`src/rtl/ysyx_22040365_ctrl_if.sv`:
```
// Instruction-memory fetch channel between the sequencer (master) and imem (slave).
// The request is held until imem answers with a valid word.
interface ysyx_22040365_ctrl_if #(
    parameter int PC_W = 64
);
    logic            imem_req;
    logic [PC_W-1:0] imem_addr;
    logic            imem_valid;
    logic [31:0]     imem_rdata;

    modport master (
        output imem_req,
        output imem_addr,
        input  imem_valid,
        input  imem_rdata
    );

    modport slave (
        input  imem_req,
        input  imem_addr,
        output imem_valid,
        output imem_rdata
    );
endinterface

```
`src/rtl/ysyx_22040365_ctrl.sv`:
```
// Multi-cycle sequencer for the RV64 core: fetch into IR, one execute cycle, gated
// writeback; halts on ebreak, illegal instruction or fetch timeout.
module ysyx_22040365_ctrl #(
    parameter int              PC_W     = 64,
    parameter logic [PC_W-1:0] RESET_PC = PC_W'(64'h8000_0000),
    parameter int              TIMEOUT  = 16,
    parameter int              CNT_W    = 5
) (
    input  logic                  clk,
    input  logic                  rst_n,
    input  logic                  start,
    ysyx_22040365_ctrl_if.master  imem,
    output logic [31:0]           inst,
    input  logic                  illegal,
    output logic                  wb_en,
    output logic [PC_W-1:0]       pc,
    output logic [63:0]           instret,
    output logic                  halt,
    output logic [1:0]            halt_cause
);

    typedef enum logic [2:0] {
        S_IDLE,
        S_FETCH,
        S_EXEC,
        S_WB,
        S_HALT
    } state_t;

    localparam logic [31:0]      EBREAK   = 32'h0010_0073;
    localparam logic [CNT_W-1:0] CNT_LAST = CNT_W'(TIMEOUT - 1);

    state_t           state;
    logic             req;
    logic [CNT_W-1:0] wait_cnt;

    assign imem.imem_req  = req;
    assign imem.imem_addr = pc;

    always_ff @(posedge clk or negedge rst_n) begin
        if (!rst_n) begin
            state      <= S_IDLE;
            pc         <= RESET_PC;
            inst       <= 32'h0;
            req        <= 1'b0;
            wb_en      <= 1'b0;
            instret    <= 64'h0;
            halt       <= 1'b0;
            halt_cause <= 2'b00;
            wait_cnt   <= '0;
        end else begin
            case (state)
                S_IDLE: begin
                    if (start) begin
                        state <= S_FETCH;
                        req   <= 1'b1;
                    end
                end
                // A valid word on the last permitted wait cycle still wins over the timeout.
                S_FETCH: begin
                    if (imem.imem_valid) begin
                        inst     <= imem.imem_rdata;
                        wait_cnt <= '0;
                        req      <= 1'b0;
                        state    <= S_EXEC;
                    end else if (wait_cnt == CNT_LAST) begin
                        wait_cnt   <= '0;
                        req        <= 1'b0;
                        halt       <= 1'b1;
                        halt_cause <= 2'b11;
                        state      <= S_HALT;
                    end else begin
                        wait_cnt <= wait_cnt + 1'b1;
                    end
                end
                S_EXEC: begin
                    if (inst == EBREAK) begin
                        halt       <= 1'b1;
                        halt_cause <= 2'b01;
                        state      <= S_HALT;
                    end else if (illegal) begin
                        halt       <= 1'b1;
                        halt_cause <= 2'b10;
                        state      <= S_HALT;
                    end else begin
                        wb_en <= 1'b1;
                        state <= S_WB;
                    end
                end
                S_WB: begin
                    wb_en   <= 1'b0;
                    pc      <= pc + PC_W'(4);
                    instret <= instret + 64'd1;
                    req     <= 1'b1;
                    state   <= S_FETCH;
                end
                S_HALT: begin
                    state <= S_HALT;
                end
                default: begin
                    state <= S_IDLE;
                end
            endcase
        end
    end

endmodule

```
`src/flat_wrapper.sv`:
```
// flat-port wrapper written by rule: the top's interface ports become plain ports
module ysyx_22040365_ctrl_flat 
#(
    parameter int              PC_W     = 64,
    parameter logic [PC_W-1:0] RESET_PC = PC_W'(64'h8000_0000),
    parameter int              TIMEOUT  = 16,
    parameter int              CNT_W    = 5
)
  (clk, rst_n, start, inst, illegal, wb_en, pc, instret, halt, halt_cause, imem_imem_req, imem_imem_addr, imem_imem_valid, imem_imem_rdata);
  ysyx_22040365_ctrl_if #(.PC_W(PC_W)) imem_i ();
  input  logic clk;
  input  logic rst_n;
  input  logic start;
  output logic [31:0] inst;
  input  logic illegal;
  output logic wb_en;
  output logic [PC_W-1:0] pc;
  output logic [63:0] instret;
  output logic halt;
  output logic [1:0] halt_cause;
  output wire logic [$bits(imem_i.imem_req)-1:0] imem_imem_req;
  output wire logic [$bits(imem_i.imem_addr)-1:0] imem_imem_addr;
  input wire logic [$bits(imem_i.imem_valid)-1:0] imem_imem_valid;
  input wire logic [$bits(imem_i.imem_rdata)-1:0] imem_imem_rdata;
  assign imem_imem_req = imem_i.imem_req;
  assign imem_imem_addr = imem_i.imem_addr;
  assign imem_i.imem_valid = imem_imem_valid;
  assign imem_i.imem_rdata = imem_imem_rdata;
  ysyx_22040365_ctrl #(.PC_W(PC_W), .RESET_PC(RESET_PC), .TIMEOUT(TIMEOUT), .CNT_W(CNT_W)) u_core (.clk(clk), .rst_n(rst_n), .start(start), .imem(imem_i), .inst(inst), .illegal(illegal), .wb_en(wb_en), .pc(pc), .instret(instret), .halt(halt), .halt_cause(halt_cause));
endmodule
```
`config.mk`:
```
export PLATFORM = asap7
export DESIGN_NAME = ysyx_22040365_ctrl_flat
export DESIGN_NICKNAME = d
export VERILOG_FILES = /design/src/rtl/ysyx_22040365_ctrl_if.sv /design/src/rtl/ysyx_22040365_ctrl.sv /design/src/flat_wrapper.sv
export SDC_FILE = /design/constraint.sdc
export NUM_CORES = 1
export LEC_CHECK = 0
export BUFFER_PORTS_ARGS = -buffer_cell BUFx2_ASAP7_75t_R
export CAP_MARGIN = 25
export CORE_ASPECT_RATIO = 0.75
export CORE_MARGIN = 1
export CORE_UTILIZATION = 35
export CORNER = WC
export CTS_CLUSTER_DIAMETER = 8
export DETAILED_ROUTE_END_ITERATION = 16
export PLACE_DENSITY = 0.59
export SLEW_MARGIN = 20
export SYNTH_ARGS = -nofsm -noshare
export SYNTH_HDL_FRONTEND = slang
export SYNTH_SLANG_ARGS = --single-unit
export TNS_END_PERCENT = 50
```
`constraint.sdc`:
```
# times in ps, capacitances in fF
create_clock -name clk -period 1396 [get_ports clk]
set_input_delay 0 -clock clk [delete_from_list [all_inputs] [get_ports clk]]
set_output_delay 0 -clock clk [all_outputs]
set_load 3 [all_outputs]
```
==> results.yml, run 1 <==
synth:
  postSynthAreaPerCell_sq_um: 0.1458
  ys_seq_area_frac: 0.4912
  synth_top_area_cell: "DFFASRHQNx1"
  synth-warning-count: 1
  synth.area.top_cells: "DFFASRHQNx1, XNOR2x2, OR4x1, INVx1, OR3x1"
  yosysUniqueCellTypes: 30
  netlist_instances: 905
  ys_seq_elements: 171
  yosys.area.top_type_share: 0.4912
  synth.cell_area_sq_um: 132.0
power:
  power.density_nw_per_um2: 1959
  ir_drop_uv: 1370
  p_leak_nw: 2013
timing:
  finalWorstSetupSlack_ps: 754.2
  rsz0062_at_grt: "no"
  slew_headroom: 0.3531
  finalHoldViolations: 0
  worstMarginPinSlew_ps: 207.0
  tns_ps: 0
  finalSetupViolCount: 0
  min_period_ps: 641.8
  finalClockSkew_ps: 10.75
  fin_crit_sh: 0.4598
  slew_viol_final: 0
  fmax_mhz: 1558
floorplanning:
  die_w_um: 24.42
  start_util: 0.3584
  num_rows: 61
  dieArea_sq_um: 459.5
  core_sq_um: 368.2
  die_y_um: 18.82
  ioPinCount: 266
layout:
  final_util: 0.4654
  drive_gt1_frac: 0.4074
  final_nets: 1424
  fill_cells: 1861
  finalNonFillerCells: 1521
  antenna_cells: 0
  area_delta_synth_final_pct: 29.84
worst_setup_path:
  critical-path-max-stage-delay_ps: 130
  path_cells: "OR5x1, OR4x1, OR5x1, OR4x1, OR5x1, XNOR2x1"
  crit_required_ps: 1475
  setup.worst_path.class: "flip-flop to flip-flop"
  slowest_stage: "OR5x1"
  critPathMaxFanout: 12
  path_common_cell: "OR5x1"
  startpoint_type: "flip-flop"
  worstPathArrival_ps: 721
  reg2reg_slack_ps: 754
  end_kind: "flip-flop"
place:
  post-place-cells: 1381
  io_buffers: 261
  globalplace.congestion: 0.5541
  dp_hpwl_um: 2472
  place_ws_ps: 764.5
drt:
  wire_per_inst_um: 2.132
  drc: 0
  viasPerCell: 6.735
  drtIter0Drc: 207
  firstDrtPassIters: 4
  dr_wl_m3_um: 1495
  ant_nets: 0
  wl_m4_um: 378
  vias: 10240
  wirelength_m2_um: 1234
  wl_um: 3243
clock_network:
  ctsRootBufferMaster: "BUFx8"
  clk_pin_slew_ps: 19
  clock_latency_ps: 117
  htreeDepth: 4
  numCtsBuffers: 17
  max-clock-path-buffers: 2
  cts_tree: "built"
  cts.sink_count: 171
hold_path:
  hp-class: "input port to asynchronous set/reset pin"
global_route:
  grt_max_degree: 77
  grt_overflow: 0
  gr-usage-all-layers: 0.08492
  grt_pass1_vias: 9314
  grt_pass1_wl_um: 4937
flow_run:
  maxCapViolCount: 0
outcome:
  outcome: "complete, no violations"
stage by stage:
| step | power (mW) | cell area (sq um) | hold slack [ps] |
|---|---|---|---|
| detailed placement | 0.2067 | 156.4 | 30.23 |
| global placement | 0.2063 | 156.4 | 29.92 |
| global route | 0.3481 | 171.4 | 4.069 |
| floorplan | 0.1802 | 139.5 | -42.84 |
| finish | 0.3357 | 171.4 | 5.281 |
| CTS | 0.3384 | 171.4 | 4.702 |
cells in the final DEF (no fill, tap or decap), types with 4 or more instances in the layout:
cell,count
OA21x2,5
OR4x2,5
AND3x1,35
BUFx16f,16
TIELOx1,4
OR4x1,78
TIEHIx1,171
NAND2x1,7
OAI21x1,7
NOR2x1,22
OR3x1,80
OR5x1,24
XNOR2x1,6
XNOR2x2,113
AND4x1,6
BUFx8,5
BUFx2,373
AO21x1,40
OR2x2,26
INVx1,171
INVx3,5
AND2x2,9
DFFASRHQNx1,171
Yosys cell counts:
cell type / number
OA211x2: 1
OR2x4: 1
XNOR2x1: 6
NOR3x1: 1
NAND3x1: 2
BUFx2: 82
XOR2x2: 1
TIELOx1: 1
OR2x2: 26
TIEHIx1: 1
AND3x1: 35
NOR2x1: 22
OA21x2: 5
AOI21x1: 2
AND4x1: 6
OR4x1: 78
AO21x1: 40
OR5x1: 24
INVx1: 171
OR5x2: 3
OR4x2: 5
AND5x1: 1
OR3x1: 80
XNOR2x2: 113
OAI21x1: 7
DFFASRHQNx1: 171
AO32x1: 1
AND2x2: 9
BUFx3: 3
NAND2x1: 7
report_power, final:
group          internal (mW)  total, mW  switching (mW)
Combinational         0.0447      0.103          0.0564
Clock                 0.0754      0.123          0.0476
Sequential            0.0988      0.110          0.0109
timing repair:
item	4_1_cts	5_1_grt
endpoints found under the setup margin	0	0
hold buffers	109	0
setup buffers	0	0
hold endpoints to repair	107	0
layout make-up:
cell class	instances	area (sq um)	area share
Tie cell	175	7.655	0.04467
Inverter	171	7.480	0.04365
Multi-Input combinational cell	476	53.35	0.3113
Clock buffer	22	6.138	0.03582
Tap cell	122	3.558	0.02076
Sequential cell	171	64.82	0.3783
Timing Repair Buffer	375	27.61	0.1611
Clock inverter	9	0.7436	0.004339
registers in the layout (all words and copies together), names as in the netlist:
| name | flops |
|---|---|
| u_core.wb_en | 1 |
| u_core.instret | 64 |
| u_core.imem.imem_req | 1 |
| u_core.wait_cnt | 5 |
| u_core.state | 3 |
| u_core.inst | 32 |
| u_core.imem.imem_addr | 62 |
| u_core.halt | 1 |
| u_core.halt_cause | 2 |
worst paths after layout:
check,start,to,depth (start not counted)
worst max register to register,u_core.instret[2],u_core.instret[58],6
worst max-delay path,u_core.instret[2],u_core.instret[58],6
max in group asynchronous,rst_n,u_core.imem.imem_addr[31],5
min in group clk,imem_imem_rdata[21],u_core.inst[21],6
worst min register to register,u_core.wb_en,u_core.wb_en,1
worst min-delay path,rst_n,u_core.imem.imem_addr[54],5
critical path: cells and delay by family (launching register included):
| family | cells | cell delay [ps] |
|---|---|---|
| simple gates | 5 | 474 |
| flops | 1 | 105 |
| xor+xnor | 1 | 21 |
kinds of logic (layout without fill, tap and decap cells):
logic type | count (synthesis) | count (layout) | share of synthesized area
AOI/OAI and AO/OA | 56 | 56 | 0.04010
xor gates and xnor gates | 120 | 120 | 0.1465
buffers and inverters | 256 | 577 | 0.1040
DFF | 171 | 171 | 0.4912
other | 2 | 175 | 0.0006628
and+or+nand+nor | 300 | 300 | 0.2176
layer usage:
metal / part of all wire / vias up / GRT usage
M1: - / 3685 / -
M5: 0.042 / 0 / 0.02620
M7: 0 / - / 0
M6: 0 / 0 / 0
M3: 0.46 / 721 / 0.1590
M2: 0.38 / 5646 / 0.1954
M4: 0.12 / 192 / 0.03998
No activity file was read; power rests on OpenSTA's default activity.
==> inputs of run 2 (changes only) <==
Settings changed: ABC_AREA from default to 1, PLACE_DENSITY 0.59 to 0.57.
Clock period 1396 ps to 640 ps, I/O delays scaled along.
==> results.yml, run 2 <==
timing:
  fmax_mhz: 1812
  finalHoldViolations: 0
  worstMarginPinSlew_ps: 223.3
  finalSetupViolCount: 0
  min_period_ps: 551.8
  slew_viol_final: 0
  slew_headroom: 0.3023
  rsz0062_at_grt: "no"
  fin_crit_sh: 0.8622
  finalClockSkew_ps: 10.70
  tns_ps: 0
place:
  post_dp_cell_area_sq_um: 194.8
  globalplace.congestion: 0.5936
  dp_hpwl_um: 3377
  io_buffers: 261
floorplanning:
  num_rows: 70
  dieArea_sq_um: 575.0
  die_y_um: 21.02
  start_util: 0.3526
  core_sq_um: 478.7
  ioPinCount: 266
  die_w_um: 27.36
worst_setup_path:
  critPathMaxFanout: 24
  end_kind: "flip-flop"
  critPathTopFamily: "simple AND/OR/NAND/NOR gates"
  critical-path-max-stage-delay_ps: 113
  crit_required_ps: 724
  cp-endpoint: "u_core.instret[59]"
  setup.worst_path.start: "u_core.state[2]"
  reg2reg_slack_ps: 88
  startpoint_type: "flip-flop"
  worst_r2r_path_depth: 8
  worstPathArrival_ps: 636
  path_cells: "INVx4, NOR2x2, NAND2x2, INVx4, AND3x1, NAND3x1, NOR2x1, XOR2x2"
  r2r_end: "u_core.instret[59]"
  path_common_cell: "INVx4"
  worst-path-stages: 8
  setup.worst_path.class: "flip-flop to flip-flop"
  r2r-start: "u_core.state[2]"
  slowest_stage: "DFFASRHQNx1"
  critPathBufInv: 2
clock_network:
  htreeDepth: 4
  numCtsBuffers: 17
  cts_tree: "built"
  cts.sink_count: 171
  ctsRootBufferMaster: "BUFx8"
  max-clock-path-buffers: 2
  clk_pin_slew_ps: 23
  clock_latency_ps: 120
  cts_setup_buffers: 0
synth:
  synth-warning-count: 1
  synth.cell_area_sq_um: 168.8
  synth-async-reset-ratio: 1.000
  netlist_instances: 1313
  ys_seq_area_frac: 0.3840
  yosysUniqueCellTypes: 33
  synth.area.top_cells: "DFFASRHQNx1, NOR2x1, XOR2x2, NAND2x1, INVx1"
  postSynthAreaPerCell_sq_um: 0.1286
  ys_seq_elements: 171
  synthTopCellsByCount: "NOR2x1, INVx1, NAND2x1, DFFASRHQNx1, XOR2x2"
  yosysMostFrequentCell: "NOR2x1"
  synth_top_flop_cell: "DFFASRHQNx1"
  yosys.area.top_type_share: 0.3840
  synth_top_area_cell: "DFFASRHQNx1"
drt:
  drtIter0Drc: 192
  drc: 0
  vias: 12730
  wl_m4_um: 428
  ant_nets: 0
  top_layer_used: "M5"
  viasPerCell: 6.298
  wl_um: 4277
  wire_per_inst_um: 2.116
  dr_wl_m3_um: 1816
  firstDrtPassIters: 4
  wirelength_m2_um: 1881
hold_path:
  hp-class: "input port to flip-flop"
power:
  fin_total_pwr_mw: 0.8513
  p_leak_nw: 2319
  power.density_nw_per_um2: 3990
  ir_drop_uv: 2130
flow_run:
  maxCapViolCount: 0
layout:
  final_area_sq_um: 213.4
  largest-register: "u_core.instret"
  fill_cells: 2518
  multi_input_area_sq_um: 87.68
  drive_gt1_frac: 0.3480
  most-common-layout-cells: "BUFx2, NOR2x1, INVx1"
  seq_area_sq_um: 64.82
  final_util: 0.4458
  antenna_cells: 0
  final_nets: 1869
  largest_register_ffs: 64
  final_common_cell: "BUFx2"
  area_delta_synth_final_pct: 26.41
outcome:
  outcome: "complete, no violations"
global_route:
  grt_overflow: 0
  grt_max_degree: 67
  gr-usage-all-layers: 0.09090
  grt_pass1_wl_um: 6417
  grt_pass1_vias: 11710
run 2: cell types whose count changed after synthesis, moves of 24 or more:
cell | previous run | this run
NOR2x1 | 22 | 246
NAND2x1 | 7 | 174
XNOR2x2 | 113 | 0
XOR2x2 | 1 | 105
OR3x1 | 80 | 7
OR4x1 | 78 | 10
INVx1 | 171 | 217
AND2x2 | 9 | 54
NAND3x1 | 2 | 31
AND3x1 | 35 | 59
OR2x2 | 26 | 2
OR5x1 | 24 | 0
run 2: cell families (layout without fill, tap and decap cells):
logic type,count (synthesis),count (layout),synth area share
flip-flops,171,171,0.3840
buffers and inverters,306,665,0.09597
XOR/XNOR,108,108,0.1029
AO/OA/AOI/OAI,83,83,0.04915
AND/OR/NAND/NOR,643,643,0.3675
other,2,175,0.0005183
run 2: area by class of cell:
cell class | count | share of cell area
flip-flops and latches | 171 | 0.3038
inverters | 222 | 0.04619
tie cells | 175 | 0.03588
repair buffers | 411 | 0.1425
multi-input cells | 834 | 0.4110
clock buffers | 19 | 0.02679
clock inverters | 13 | 0.009840
well taps | 176 | 0.02405
run 2: per-layer routing:
layer | vias up | global-route usage
M2 | 6998 | 0.2326
M1 | 4764 | -
M3 | 794 | 0.1584
M6 | 0 | 0
M5 | 0 | 0.02240
M7 | - | 0
M4 | 173 | 0.03634
run 2: worst min-delay path by stage:
| stage | startpoint | endpoint | slack, ps | depth (start not counted) |
|---|---|---|---|---|
| floorplan | rst_n | u_core.imem.imem_addr[31] | -43 | 0 |
| global placement | rst_n | u_core.instret[27] | 29 | 1 |
| detailed placement | rst_n | u_core.instret[59] | 32 | 1 |
| CTS | illegal | u_core.state[1] | 8 | 7 |
| global route | imem_imem_rdata[25] | u_core.inst[25] | 9 | 6 |
| finish | imem_imem_rdata[25] | u_core.inst[25] | 14 | 6 |
run 2: what timing repair did:
action	in CTS	in global routing
hold endpoints to repair	115	0
setup endpoints to repair	0	0
hold buffers	146	0
run 2: metrics by stage:
step                hold slack (ps)  instances  setup slack, ps
global placement              29.03       1843            97.39
finish                        13.96       2021            88.16
floorplan                    -42.84       1486            194.7
detailed placement            31.74       1843            90.52
CTS                           8.469       2021            82.16
global route                  9.123       2021            62.18
run 2: worst reg2reg max path, delay by kind of cell (launching register included):
kind          cells  stage delay [ps]
simple gates      5              263
flops             1              113
buf+inv           2               91
xor+xnor          1               51
run 2: report_power, final:
part           switching [mW]  total, mW  internal, mW  leakage (nW)
clock                   0.117      0.276         0.160           146
sequential             0.0426      0.264         0.221           335
combinational           0.166      0.311         0.142          1840
total                   0.326      0.851         0.523          2320
==> inputs of run 3 (changes only) <==
Settings changed: CTS_BUF_LIST from default to BUFx4_ASAP7_75t_R.
==> results.yml, run 3 (synthesized netlist as in run 2, its figures left out) <==
drt:
  viasPerCell: 6.275
  drtIter0Drc: 216
  vias: 12900
  wl_um: 4365
  dr_wl_m3_um: 1897
  wirelength_m2_um: 1876
  ant_nets: 0
  wl_m4_um: 432
  drc: 0
  firstDrtPassIters: 3
  wire_per_inst_um: 2.124
timing:
  finalSetupViolCount: 0
  slew_viol_final: 0
  worstMarginPinSlew_ps: 237.5
  tns_ps: 0
  fmax_mhz: 1803
  hold_ws_ps: 17.61
  slew_headroom: 0.2579
  rsz0062_at_grt: "no"
  fin_crit_sh: 0.8668
  finalClockSkew_ps: 10.01
  min_period_ps: 554.8
  finalHoldViolations: 0
worst_setup_path:
  worstPathArrival_ps: 647
  crit_required_ps: 733
  path_common_cell: "INVx4"
  slowest_stage: "DFFASRHQNx1"
  path_cells: "INVx4, NOR2x2, NAND2x2, INVx4, AND3x1, NAND3x1, NOR2x1, XOR2x2"
  worst_r2r_path_depth: 8
  critPathBufInv: 2
  setup.worst_path.class: "flip-flop to flip-flop"
  r2r_end: "u_core.instret[59]"
  critPathTopFamily: "simple AND/OR/NAND/NOR gates"
  critPathMaxFanout: 24
  startpoint_type: "flip-flop"
  end_kind: "flip-flop"
  reg2reg_slack_ps: 85
  critical-path-max-stage-delay_ps: 121
  r2r-start: "u_core.state[2]"
clock_network:
  cts_tree: "built"
  htreeDepth: 4
  clk_pin_slew_ps: 47
  numCtsBuffers: 17
  cts.sink_count: 171
  ctsRootBufferMaster: "BUFx4"
  clock_latency_ps: 123
  max-clock-path-buffers: 2
layout:
  final_nets: 1903
  final_common_cell: "BUFx2"
  fill_cells: 2502
  most-common-layout-cells: "BUFx2, NOR2x1, INVx1"
  seq_area_sq_um: 64.82
  antenna_cells: 0
  largest_register_ffs: 64
  multi_input_area_sq_um: 87.68
  area_delta_synth_final_pct: 25.59
  largest-register: "u_core.instret"
  drive_gt1_frac: 0.3598
power:
  ir_drop_uv: 1529
  power.density_nw_per_um2: 3429
  p_leak_nw: 2257
  fin_total_pwr_mw: 0.7270
floorplanning:
  die_w_um: 27.36
  dieArea_sq_um: 575.0
  core_sq_um: 478.7
  ioPinCount: 266
  num_rows: 70
  start_util: 0.3526
  die_y_um: 21.02
global_route:
  gr-usage-all-layers: 0.09225
  grt_pass1_vias: 11950
  grt_max_degree: 67
  grt_pass1_wl_um: 6526
  grt_overflow: 0
outcome:
  outcome: "complete, no violations"
flow_run:
  maxCapViolCount: 0
hold_path:
  hp-class: "input port to asynchronous set/reset pin"
place:
  io_buffers: 261
  dp_hpwl_um: 3377
  globalplace.congestion: 0.5936
==> run 3: cell type report <==
cell class | instances | area share
well taps | 176 | 0.02421
clock inverters | 15 | 0.01045
inverters | 222 | 0.04650
clock buffers | 17 | 0.008185
tie cells | 175 | 0.03611
multi-input cells | 834 | 0.4136
flip-flops and latches | 171 | 0.3058
repair buffers | 445 | 0.1551
==> run 3: per-layer routing <==
layer  GRT usage  up-vias  part of all wire
M7             0        -                 0
M6             0        0                 0
M5       0.02269        0             0.036
M4       0.03641      181             0.099
M3        0.1643      782              0.43
M2        0.2322     7101              0.43
M1             -     4832                 -
==> run 3: power breakdown <==
group	leakage [nW]	internal (mW)	switching (mW)	total [mW]
combinational	1870	0.145	0.170	0.317
clock	50.5	0.0482	0.0995	0.148
sequential	335	0.219	0.0428	0.262
==> run 3: how the worst max path moves through the flow <==
stage,endpoint,start,depth (start not counted),slack (ps)
after floorplan,u_core.imem.imem_addr[32],u_core.state[2],9,195
after global placement,u_core.instret[59],u_core.state[2],8,97
after detailed placement,u_core.instret[55],u_core.state[2],8,91
after CTS,u_core.instret[59],u_core.state[2],8,78
after global routing,u_core.instret[59],u_core.state[2],8,58
final,u_core.instret[59],u_core.state[2],8,85
==> run 3: tightest hold or removal path: cells and delay by family <==
| kind | cells | cell delay [ps] |
|---|---|---|
| buffers and inverters | 6 | 193 |
==> run 3: repair_timing <==
| item | in CTS | in global routing |
|---|---|---|
| hold buffers | 175 | 5 |
| setup buffers | 0 | 0 |
| hold endpoints to repair | 156 | 5 |
==> run 3: through the flow <==
stage | util | std cells | setup slack (ps) | instance area (sq um)
2_1_floorplan | - | 1486 | 194.7 | 176.4
3_3_place_gp | 0.4070 | 1843 | 97.39 | 194.8
3_5_place_dp | 0.4070 | 1843 | 90.52 | 194.8
4_1_cts | 0.4421 | 2050 | 78.19 | 211.6
5_1_grt | 0.4429 | 2055 | 58.39 | 212.0
6_report | 0.4429 | 2055 | 85.23 | 212.0
